File: config.mk
export PLATFORM = asap7
export DESIGN_NAME = wb_arbiter
export DESIGN_NICKNAME = d
export VERILOG_FILES = /design/src/rtl/wb_pkg.sv /design/src/rtl/wb_slot.sv /design/src/rtl/wb_arbiter.sv
export SDC_FILE = /design/constraint.sdc
export NUM_CORES = 1
export LEC_CHECK = 0
export BUFFER_PORTS_ARGS = -buffer_cell BUFx2_ASAP7_75t_R
export CORE_MARGIN = 2
export CORE_UTILIZATION = 51
export CORNER = BC
export DETAILED_ROUTE_END_ITERATION = 12
export HOLD_SLACK_MARGIN = 6.0
export PLACE_DENSITY = 0.79
export SETUP_SLACK_MARGIN = 15.0
export SYNTH_ARGS = -nofsm -noshare
export SYNTH_HDL_FRONTEND = slang
export SYNTH_HIERARCHICAL = 1
export SYNTH_MINIMUM_KEEP_SIZE = 0
export SYNTH_SLANG_ARGS = --single-unit
File: constraint.sdc
# times in ps, capacitances in fF
create_clock -name clk -period 210 [get_ports clk]
set_input_delay 31.5 -clock clk [delete_from_list [all_inputs] [get_ports clk]]
set_output_delay 31.5 -clock clk [all_outputs]
set_load 0.5 [all_outputs]
File: src/rtl/wb_pkg.sv
// Shared types and default sizes for the writeback arbiter slice.
package wb_pkg;

    localparam int NUM_REGS   = 32;
    localparam int REG_ADDR_W = $clog2(NUM_REGS);
    localparam int DATA_W     = 32;

    typedef enum logic {
        GRANT_ALU = 1'b0,
        GRANT_MEM = 1'b1
    } grant_t;

    typedef struct packed {
        logic [REG_ADDR_W-1:0] rd;
        logic [DATA_W-1:0]     data;
    } wb_req_t;

endpackage

File: src/rtl/wb_slot.sv
// One-entry holding register for a writeback producer: load wins over free.
module wb_slot
    import wb_pkg::*;
#(
    parameter int RD_W  = REG_ADDR_W,
    parameter int VAL_W = DATA_W
) (
    input  logic             clk,
    input  logic             rst,
    input  logic             load,
    input  logic [RD_W-1:0]  load_rd,
    input  logic [VAL_W-1:0] load_data,
    input  logic             free,
    output logic             occupied,
    output logic [RD_W-1:0]  rd,
    output logic [VAL_W-1:0] data
);

    // NOTE: sequential state always uses non-blocking assignments so every
    // flop samples the pre-edge values regardless of block ordering.
    always_ff @(posedge clk or negedge rst) begin
        if (!rst) begin
            occupied <= 1'b0;
            rd       <= '0;
            data     <= '0;
        end else if (load) begin
            occupied <= 1'b1;
            rd       <= load_rd;
            data     <= load_data;
        end else if (free) begin
            occupied <= 1'b0;
        end
    end

endmodule

File: src/rtl/wb_arbiter.sv
// Round-robin writeback arbiter: two producer slots share one registered
// register-file write port, with a pending-destination mask for hazard stalls.
module wb_arbiter #(
    parameter int  NUM_REGS = wb_pkg::NUM_REGS,
    parameter int  DATA_W   = wb_pkg::DATA_W,
    localparam int ADDR_W   = $clog2(NUM_REGS)
) (
    input  logic                clk,
    input  logic                rst,
    input  logic                alu_wb_valid,
    input  logic [ADDR_W-1:0]   alu_wb_rd,
    input  logic [DATA_W-1:0]   alu_wb_data,
    output logic                alu_wb_ready,
    input  logic                mem_wb_valid,
    input  logic [ADDR_W-1:0]   mem_wb_rd,
    input  logic [DATA_W-1:0]   mem_wb_data,
    output logic                mem_wb_ready,
    output logic                register_write_en,
    output logic [ADDR_W-1:0]   rd_address,
    output logic [DATA_W-1:0]   register_write_data,
    output logic [NUM_REGS-1:0] pending_mask
);

    import wb_pkg::*;

    logic              alu_occ, mem_occ;
    logic [ADDR_W-1:0] alu_rd, mem_rd;
    logic [DATA_W-1:0] alu_data, mem_data;
    logic              alu_grant, mem_grant;
    logic              alu_conflict, mem_conflict;
    logic              alu_load, mem_load;
    grant_t            prio;

    assign alu_grant = alu_occ && (!mem_occ || prio == GRANT_ALU);
    assign mem_grant = mem_occ && (!alu_occ || prio == GRANT_MEM);

    // A same-destination write must wait until the older one in the other
    // slot drains, otherwise the two could retire out of program order.
    assign alu_conflict = (alu_wb_rd != '0) && mem_occ && (mem_rd == alu_wb_rd) && !mem_grant;
    assign mem_conflict = (mem_wb_rd != '0) && alu_occ && (alu_rd == mem_wb_rd) && !alu_grant;

    assign alu_wb_ready = (!alu_occ || alu_grant) && !alu_conflict && rst;
    assign mem_wb_ready = (!mem_occ || mem_grant) && !mem_conflict && rst;

    // Writes to x0 complete the handshake but are dropped here.
    assign alu_load = alu_wb_valid && alu_wb_ready && (alu_wb_rd != '0);
    assign mem_load = mem_wb_valid && mem_wb_ready && (mem_wb_rd != '0);

    wb_slot #(.RD_W(ADDR_W), .VAL_W(DATA_W)) u_alu_slot (
        .clk       (clk),
        .rst       (rst),
        .load      (alu_load),
        .load_rd   (alu_wb_rd),
        .load_data (alu_wb_data),
        .free      (alu_grant),
        .occupied  (alu_occ),
        .rd        (alu_rd),
        .data      (alu_data)
    );

    wb_slot #(.RD_W(ADDR_W), .VAL_W(DATA_W)) u_mem_slot (
        .clk       (clk),
        .rst       (rst),
        .load      (mem_load),
        .load_rd   (mem_wb_rd),
        .load_data (mem_wb_data),
        .free      (mem_grant),
        .occupied  (mem_occ),
        .rd        (mem_rd),
        .data      (mem_data)
    );

    always_ff @(posedge clk or negedge rst) begin
        if (!rst) begin
            register_write_en   <= 1'b0;
            rd_address          <= '0;
            register_write_data <= '0;
            prio                <= GRANT_MEM;
        end else begin
            register_write_en <= alu_grant || mem_grant;
            if (alu_grant) begin
                rd_address          <= alu_rd;
                register_write_data <= alu_data;
            end else if (mem_grant) begin
                rd_address          <= mem_rd;
                register_write_data <= mem_data;
            end
            // Only a contested grant rotates priority.
            if (alu_occ && mem_occ) begin
                prio <= alu_grant ? GRANT_MEM : GRANT_ALU;
            end
        end
    end

    // NOTE: the mask starts from a full default so no path through this
    // block leaves a bit unassigned and infers a latch.
    always_comb begin
        pending_mask = '0;
        if (alu_occ)           pending_mask[alu_rd]     = 1'b1;
        if (mem_occ)           pending_mask[mem_rd]     = 1'b1;
        if (register_write_en) pending_mask[rd_address] = 1'b1;
        pending_mask[0] = 1'b0;
    end

endmodule

# Yosys cells after proc, flatten, opt, wreduce, memory -nomap -nowiden
# Cells that the tools add are included.
[word_totals]
register_bits = 115
word_cells = 75
[classes]
magnitude_cmp = 6
n_eq_ne = 2
muxes = 18
bitwise_logic = 3
reduce_logical = 36
[ops]
columns = ["operator", "n"]
rows = [
  ["two-way mux 32 bit", 5],
  ["bitwise OR 32 bit", 2],
  ["logical AND 1 bit", 20],
  ["less-than comparator 5 x 6 -> 1 bit, second input constant", 3],
  ["demux 1 bit (select 5 bit)", 3],
  ["greater-or-equal comparator 5 x 1 -> 1 bit, second input constant", 3],
  ["equality test 5 bit", 2],
  ["two-way mux 5 bit", 2],
  ["nonzero test 5 bit", 2],
  ["two-way mux 1 bit", 8],
  ["logical NOT 1 bit", 6],
  ["nonzero test 2 bit", 3],
  ["logical OR 1 bit", 5],
  ["NOT 1 bit", 1],
]

# Logic depth before layout (Yosys ltp)
# Gate-level depths: netlist of run 1.
[logic_depth]
word_depth = 11
ltp_mapped = 10
ltp_nobuf = 7

# Cells and area by module
# Netlist of run 1, hierarchy kept.
[by_module_without_submodules]
columns = ["module", "n_inst", "cells_each", "area_each_um2", "seq_area_each_um2"]
rows = [
  ["wb_arbiter", 1, 403, 48.989, 14.784],
  ["wb_slot", 2, 161, 24.115, 14.405],
]

# Least setup slack after synthesis of run 1
# OpenSTA, ideal clock, no wires.
[synth_timing]
path_kind = "reg2reg"
start = "register u_alu_slot.rd[3]"
end = "register u_mem_slot.data[10]"
setup_ps = 14.6
arrival_ps = 211.2
t_required_ps = 195.4
path_slack_ps = -15.8
stages_incl_launch_ff = 11
n_path_buf = 3
synth_period_minus_slack_ps = 225.8
cell_sequence = "DFFASRHQNx1 INVx1 BUFx12f XOR2x1 OR4x1 OR4x1 AND4x2 INVx2 BUFx3 BUFx3 AO21x2"
[synth_via]
elab_chain_cells = 8
[synth_lines]
columns = ["element", "line_no", "text"]
rows = [
  ["start: declaration", "wb_slot.sv:15", "output logic [RD_W-1:0] rd,"],
  ["start signal: assignment", "wb_slot.sv:28", "rd <= load_rd;"],
  ["equality test 5 bit", "wb_arbiter.sv:40", "assign mem_conflict = (mem_wb_rd != '0) && alu_occ && (alu_rd == mem_wb_rd) && !alu_grant;"],
  ["logical AND 1 bit (2 in series)", "wb_arbiter.sv:40", ""],
  ["logical NOT 1 bit", "wb_arbiter.sv:43", "assign mem_wb_ready = (!mem_occ || mem_grant) && !mem_conflict && rst;"],
  ["logical AND 1 bit (2 in series)", "wb_arbiter.sv:43", ""],
  ["logical AND 1 bit (2 in series)", "wb_arbiter.sv:47", "assign mem_load = mem_wb_valid && mem_wb_ready && (mem_wb_rd != '0);"],
  ["via mem_load", "wb_arbiter.sv:31", "logic alu_load, mem_load;"],
  ["end signal: assignment", "wb_slot.sv:29", "data <= load_data;"],
  ["end: declaration", "wb_slot.sv:16", "output logic [VAL_W-1:0] data"],
]
# The timed path passes the listed nets, and every way through them passes these cells.
# A chain may end at the register's enable or synchronous reset.

# Final worst setup path of run 1
[layout_timing]
start = "register u_alu_slot.rd[0]"
end = "output mem_wb_ready"
[layout_via]
elab_chain_cells = 6
[layout_lines]
columns = ["element", "line_no", "text"]
rows = [
  ["equality test 5 bit", "wb_arbiter.sv:40", ""],
  ["logical AND 1 bit (2 in series)", "wb_arbiter.sv:40", ""],
  ["logical NOT 1 bit", "wb_arbiter.sv:43", ""],
  ["logical AND 1 bit (2 in series)", "wb_arbiter.sv:43", ""],
  ["end: declaration", "wb_arbiter.sv:17", "output logic mem_wb_ready,"],
]
# Every way passes these cells.

==> results of run 1 <==
[stage by stage]
stage	setup slack, ps	total power [mW]	hold WS [ps]
after CTS	-40.4	5.03	6.05
after global routing	-51.5	5.37	4.90
after global placement	0.395	3.64	47.3
after detailed placement	-2.10	3.67	47.6
after floorplan	-6.06	3.28	5.71
final	-47.4	5.23	6.80
[layout make-up]
cell class | count | area (um2) | area share
multi-input cells | 425 | 47.3 | 0.328
tie cells | 116 | 5.07 | 0.0352
repair buffers | 384 | 33.7 | 0.234
clock inverters | 11 | 0.889 | 0.00617
flip-flops and latches | 115 | 43.6 | 0.303
inverters | 132 | 6.36 | 0.0441
clock buffers | 21 | 4.24 | 0.0294
well taps | 100 | 2.92 | 0.0202
[cell usage after synthesis]
master,number
OR5x1,2
INVx2,8
XOR2x1,3
TIELOx1,1
BUFx3,9
TIEHIx1,3
OAI21x1,3
NAND2x1,1
AND3x2,1
NOR2x1,46
AO221x1,11
NAND3x1,1
AO32x1,37
AO21x1,105
BUFx4f,1
XNOR2x2,5
AO21x2,60
OR2x2,1
XOR2x2,3
BUFx2,20
OR3x4,1
AND4x1,4
INVx1,124
DFFASRHQNx1,115
OR4x1,2
AND4x2,1
OR3x1,7
BUFx12f,2
NAND2x2,1
AO22x1,18
AND5x1,1
AO222x2,2
BUFx6f,17
OA21x2,5
AND2x4,1
AND3x1,29
AND2x2,74
[routing by layer]
layer | up-vias | track usage
M1 | 3235 | -
M2 | 4708 | 0.209
M3 | 841 | 0.209
M4 | 121 | 0.0352
M5 | 2 | 0.0319
M6 | 2 | 0
M7 | - | 0
[worst min path at each step]
stage / startpoint / to / slack, ps / depth (start not counted)
after CTS: alu_wb_data[24] / u_alu_slot/data[24] / 6 / 4
after floorplan: rst / prio / 6 / 0
final: alu_wb_data[12] / u_alu_slot/data[12] / 7 / 4
after global placement: u_mem_slot/data[7] / register_write_data[7] / 47 / 2
after detailed placement: u_mem_slot/data[9] / register_write_data[9] / 48 / 2
after global routing: alu_wb_data[12] / u_alu_slot/data[12] / 5 / 4
[what timing repair did]
| action | CTS | global route |
|---|---|---|
| endpoints found under the setup margin | 108 | 137 |
| pin swaps | 31 | 27 |
| gates resized for setup | 170 | 41 |
| hold buffers | 104 | 29 |
| hold endpoints to repair | 75 | 33 |
| cloned | 10 | 5 |
| setup buffers | 40 | 4 |
[tightest hold or removal path, delay by kind of cell]
family          cells  cell delay, ps
simple gates        1              12
compound gates      1              14
buf+inv             2              22
[cell usage in the layout, fill, tap and decap left out, types with 3 or more instances in the layout]
| cell | n |
|---|---|
| AND2x2 | 13 |
| AND2x4 | 62 |
| AND3x1 | 16 |
| AND3x2 | 7 |
| AND3x4 | 7 |
| AND4x1 | 3 |
| AO21x1 | 105 |
| AO21x2 | 60 |
| AO221x1 | 11 |
| AO22x1 | 4 |
| AO22x2 | 14 |
| AO32x1 | 37 |
| BUFx10 | 16 |
| BUFx12 | 3 |
| BUFx12f | 6 |
| BUFx2 | 253 |
| BUFx3 | 79 |
| BUFx4f | 5 |
| BUFx6f | 38 |
| BUFx8 | 3 |
| DFFASRHQNx1 | 115 |
| INVx1 | 103 |
| INVx2 | 23 |
| INVx3 | 10 |
| INVx4 | 4 |
| NOR2x1 | 43 |
| NOR2x2 | 3 |
| OA21x2 | 5 |
| OAI21x1 | 3 |
| OR3x1 | 7 |
| TIEHIx1 | 115 |
| XNOR2x2 | 5 |
| XOR2x1 | 3 |
| XOR2x2 | 3 |
[kinds of logic after synthesis]
| kind of cell | count (synthesis) | share of synthesized area |
|---|---|---|
| other | 4 | 0.00180 |
| buffers and inverters | 181 | 0.116 |
| xor gates and xnor gates | 11 | 0.0186 |
| DFF | 115 | 0.448 |
| AOI/OAI and AO/OA | 241 | 0.255 |
| and+or+nand+nor | 173 | 0.160 |
[state kept, by name (all words and copies together) (netlist names)]
register	cells
register_write_data	32
u_alu_slot/data	32
u_mem_slot/data	32
rd_address	5
u_alu_slot/rd	5
u_mem_slot/rd	5
prio	1
register_write_en	1
u_alu_slot/occupied	1
u_mem_slot/occupied	1
[report_power, final]
group          switching (mW)  leakage (nW)  internal (mW)
logic                    1.35          64.7           1.53
clock network           0.379          4.68          0.595
registers               0.166          13.1           1.21
total                    1.89          82.5           3.34
==> results.txt, run 1 <==
Netlist cell types -> 37
DP Area -> 116 um2
Buf+Inv Stages, Crit Path -> 2
Max IR drop VDD -> 12.4 mV
area grow syn2layout -> 48.2%
Hold Crit Class -> in -> reg
Cells after Synth -> 725
# clock sinks -> 115
Hold Vio Cnt, Final -> 0
DRC marker count from the first detailed-route iteration -> 269
flops & latches, synth -> 115
synth warn -> 34
number of fill cells in the layout -> 758
FF-to-FF End -> u_mem_slot/data[6]
reg2reg setup slack -> -24 ps
number of diodes -> 0
Post-Syn Area per Cell -> 0.134 um2
CP most frequent cell -> OR4x1
Final min period -> 257 ps
setup TNS -> -2619 ps
max-cap viol count -> 0
layout cell share with drive strength beyond 1 -> 0.526
RePlAce Congestion -> 0.607
status -> finished, violations left
leading area contributor after synthesis -> DFFASRHQNx1
CP cell instances -> INVx2 -> XOR2x2 -> OR4x1 -> OR4x1 -> OA21x2 -> BUFx3
Largest stage delay, worst path -> 43 ps
CP endpoint -> mem_wb_ready
CP top delay family -> simple AND/OR/NAND/NOR gates
Vias/cell -> 6.83
post-synth top area share -> 0.448
cell row count -> 50
chip height -> 17.8 um
critical path startpoint -> u_alu_slot/rd[0]
Startpoint Class -> register
critical path fanouts, max -> 2
clk slew on worst S/H paths -> 11 ps
Final Max Slew Viols -> 0
Die W -> 17.8 um
post-synthesis sequential area ratio -> 0.448
RSZ-0062 raised after global routing -> yes
routed len/inst -> 2.21 um
Setup crit end kind -> output pin
reg-to-reg startpoint -> u_alu_slot/occupied
TritonCTS clock tree -> built
die footprint -> 317 um2
Clock Skew -> 6.84 ps
Least-Margin Pin Slew -> 180 ps
first-pass GRT wire length -> 4110 um
setup ws final -> -47.4 ps
final wirelength -> 2880 um
Worst-Skew Late Latency -> 64 ps
CP Data Required Time -> 179 ps
grt ovf -> 0
Register-to-Register Path Depth -> 10
DR pass1 iterations -> 4
final setup vio count -> 109
largest cells by area after synthesis -> DFFASRHQNx1 (45%), AO21x1 (9.4%), AND2x2 (6.7%), AO21x2 (6.3%), INVx1 (5.6%)
Root Buffer -> BUFx4
Slowest-stage cell, CP -> DFFASRHQNx1
Layout Nets -> 1269
clock buffer count from CTS -> 17
placed insts -> 1080
leak pwr -> 82.5 nW
Antenna Nets Post-Route -> 0
post-route non-filler standard cell count -> 1304
failing checks -> negative setup slack
Worst Path Arrival -> 226 ps
period utilization -> 1.23
Post-Layout Inst Area -> 144 um2
top routing layer in use -> M7
Critical Path Stages -> 6
length of routed wiring on M2 -> 873 um
Netlist Area Pre-Place -> 97.2 um2
drt drc -> 0
Core ar. -> 185 um2
initial core utilization -> 0.525
Fmax achieved -> 3880 MHz
CP Class -> reg -> out
M4 WL post-DR -> 406 um
H-Tree Depth -> 4
GRT Overall Usage -> 0.0995
Power per Cell Area -> 36300 nW/um2
max_slew headroom -> 0.437
via count -> 8909
CTS Buffer Depth -> 2
vias in the first global route -> 7838
I/O Buffers -> 148
largest net degree at the start of global routing -> 80
IO Pins -> 150
Layout Utilization -> 0.778
dpl hpwl -> 1720 um
M3 wire len -> 1470 um
(Power assumes the default switching activity.)
==> run 2, diff against run 1 <==
--- a/config.mk
+++ b/config.mk
@@ -6,9 +6,9 @@
 export NUM_CORES = 1
 export LEC_CHECK = 0
 export BUFFER_PORTS_ARGS = -buffer_cell BUFx2_ASAP7_75t_R
-export CORE_MARGIN = 2
 export CORE_UTILIZATION = 51
 export CORNER = BC
+export CTS_BUF_LIST = BUFx8_ASAP7_75t_R BUFx16f_ASAP7_75t_R
 export DETAILED_ROUTE_END_ITERATION = 12
 export HOLD_SLACK_MARGIN = 6.0
 export PLACE_DENSITY = 0.79
==> results.txt, run 2 (synthesis gave the netlist of run 1 again) <==
status -> finished, violations left
failing checks -> negative setup slack
critical path startpoint -> u_alu_slot/rd[3]
Core ar. -> 186 um2
drt drc -> 0
CTS Buffer Depth -> 2
Setup crit end kind -> output pin
die footprint -> 250 um2
placed insts -> 1077
NetSw -> 1.83 mW
first-pass GRT wire length -> 3800 um
cell row count -> 50
Internal -> 3.44 mW
dpl hpwl -> 1530 um
# clock sinks -> 115
Comb pwr share -> 0.508
Power per Cell Area -> 38500 nW/um2
Seq pwr share -> 0.262
Largest regs -> register_write_data: 32 flops, u_alu_slot/data: 32 flops, u_mem_slot/data: 32 flops
max_slew headroom -> 0.515
DRC marker count from the first detailed-route iteration -> 277
post-route non-filler standard cell count -> 1217
Hold Vio Cnt, Final -> 0
Clock Skew -> 4.93 ps
routed len/inst -> 1.99 um
final wirelength -> 2420 um
Max IR drop VDD -> 11.3 mV
length of routed wiring on M2 -> 770 um
CP Data Required Time -> 179 ps
RSZ-0062 raised after global routing -> yes
Hold Crit Class -> in -> reg
via count -> 8282
RePlAce Congestion -> 0.608
DR pass1 iterations -> 4
Root Buffer -> BUFx8
number of fill cells in the layout -> 841
chip height -> 15.8 um
Worst-Skew Late Latency -> 58 ps
M4 WL post-DR -> 333 um
I/O Buffers -> 148
layout cell share with drive strength beyond 1 -> 0.481
Worst Path Arrival -> 215 ps
Least-Margin Pin Slew -> 155 ps
clock buffer count from CTS -> 17
max-cap viol count -> 0
commonest non-fill, non-tap cells in the layout -> BUFx2 (192), DFFASRHQNx1 (115), TIEHIx1 (115), INVx1 (108), AO21x1 (105)
Vias/cell -> 6.81
CP Class -> reg -> out
Final min period -> 247 ps
vias in the first global route -> 7800
H-Tree Depth -> 4
hold path start -> mem_wb_rd[3]
setup TNS -> -2410 ps
Final Max Slew Viols -> 0
Fmax achieved -> 4060 MHz
clock share of power -> 0.230
grt ovf -> 0
M3 wire len -> 1220 um
setup ws final -> -36.5 ps
GRT Overall Usage -> 0.119
largest net degree at the start of global routing -> 103
Die W -> 15.8 um
clk slew on worst S/H paths -> 8 ps
final setup vio count -> 109
leak pwr -> 77.1 nW
period utilization -> 1.17
Startpoint Class -> register
area grow syn2layout -> 40.9%
Layout Nets -> 1184
reg-to-reg startpoint -> u_alu_slot/occupied
IO Pins -> 150
number of diodes -> 0
TritonCTS clock tree -> built
initial core utilization -> 0.523
commonest non-fill, non-tap cell in the layout -> BUFx2
critical path fanouts, max -> 2
Net Sw Frac -> 0.347
Antenna Nets Post-Route -> 0
run 2: repair_timing:
action                                  4_1_cts  5_1_grt
gates cloned                                 10        0
setup buffers                                25        4
hold buffers                                 72        0
endpoints found under the setup margin      131      144
hold endpoints to repair                     83        0
pin swaps                                    58       10
resized for setup                           139       37
run 2: cell type report:
| type | count | area (um2) | area share |
|---|---|---|---|
| clock inverter | 9 | 0.496 | 0.00362 |
| multi-input combinational | 425 | 45.9 | 0.335 |
| clock buffer | 21 | 6.01 | 0.0439 |
| inverter | 132 | 6.37 | 0.0465 |
| sequential | 115 | 43.6 | 0.318 |
| tie | 116 | 5.07 | 0.0370 |
| tap | 100 | 2.92 | 0.0213 |
| timing repair buffer | 299 | 26.6 | 0.194 |
run 2: worst paths after layout:
path	slack, ps	endpoint	depth (start not counted)
worst max-delay path	-37	mem_wb_ready	6
worst min-delay path	8	u_mem_slot/rd[3]	3
worst max register to register	-29	u_alu_slot/rd[3]	11
min in group asynchronous	14	register_write_data[22]	3
max in group asynchronous	141	u_alu_slot/data[1]	3
worst min register to register	43	register_write_data[24]	2
run 2: worst max-delay path: stages, from the launching register on:
cell	delay (ps)
DFFASRHQNx1	42
INVx2	10
XOR2x1	18
OR4x1	27
OR4x1	29
OA21x2	19
BUFx3	12
run 2: metal layers:
| layer | global-route usage | part of all wire |
|---|---|---|
| M2 | 0.262 | 0.32 |
| M5 | 0.0339 | 0.042 |
| M6 | 0 | 0 |
| M4 | 0.0374 | 0.14 |
| M7 | 0 | 0 |
| M3 | 0.250 | 0.50 |
run 2: power groups by stage:
| stage | Clock [mW] | Sequential, mW | Combinational [mW] |
|---|---|---|---|
| 6_report | 1.21 | 1.38 | 2.68 |
| 5_1_grt | 1.25 | 1.40 | 2.78 |
| 4_1_cts | 1.21 | 1.38 | 2.57 |
| 3_3_place_gp | 0 | 1.41 | 2.21 |
| 3_5_place_dp | 0 | 1.42 | 2.23 |
| 2_1_floorplan | 0 | 1.38 | 1.90 |
run 2: metrics by stage:
stage               utilization  power [mW]  hold slack [ps]  cell area [um2]  setup WS (ps)
global route              0.737        5.42             7.37              137          -42.9
global placement          0.623        3.63             46.8              116         -0.440
floorplan                     -        3.28             5.71              104          -6.06
detailed placement        0.623        3.65             47.4              116          -1.79
CTS                       0.727        5.16             6.30              135          -36.0
finish                    0.737        5.27             7.77              137          -36.5
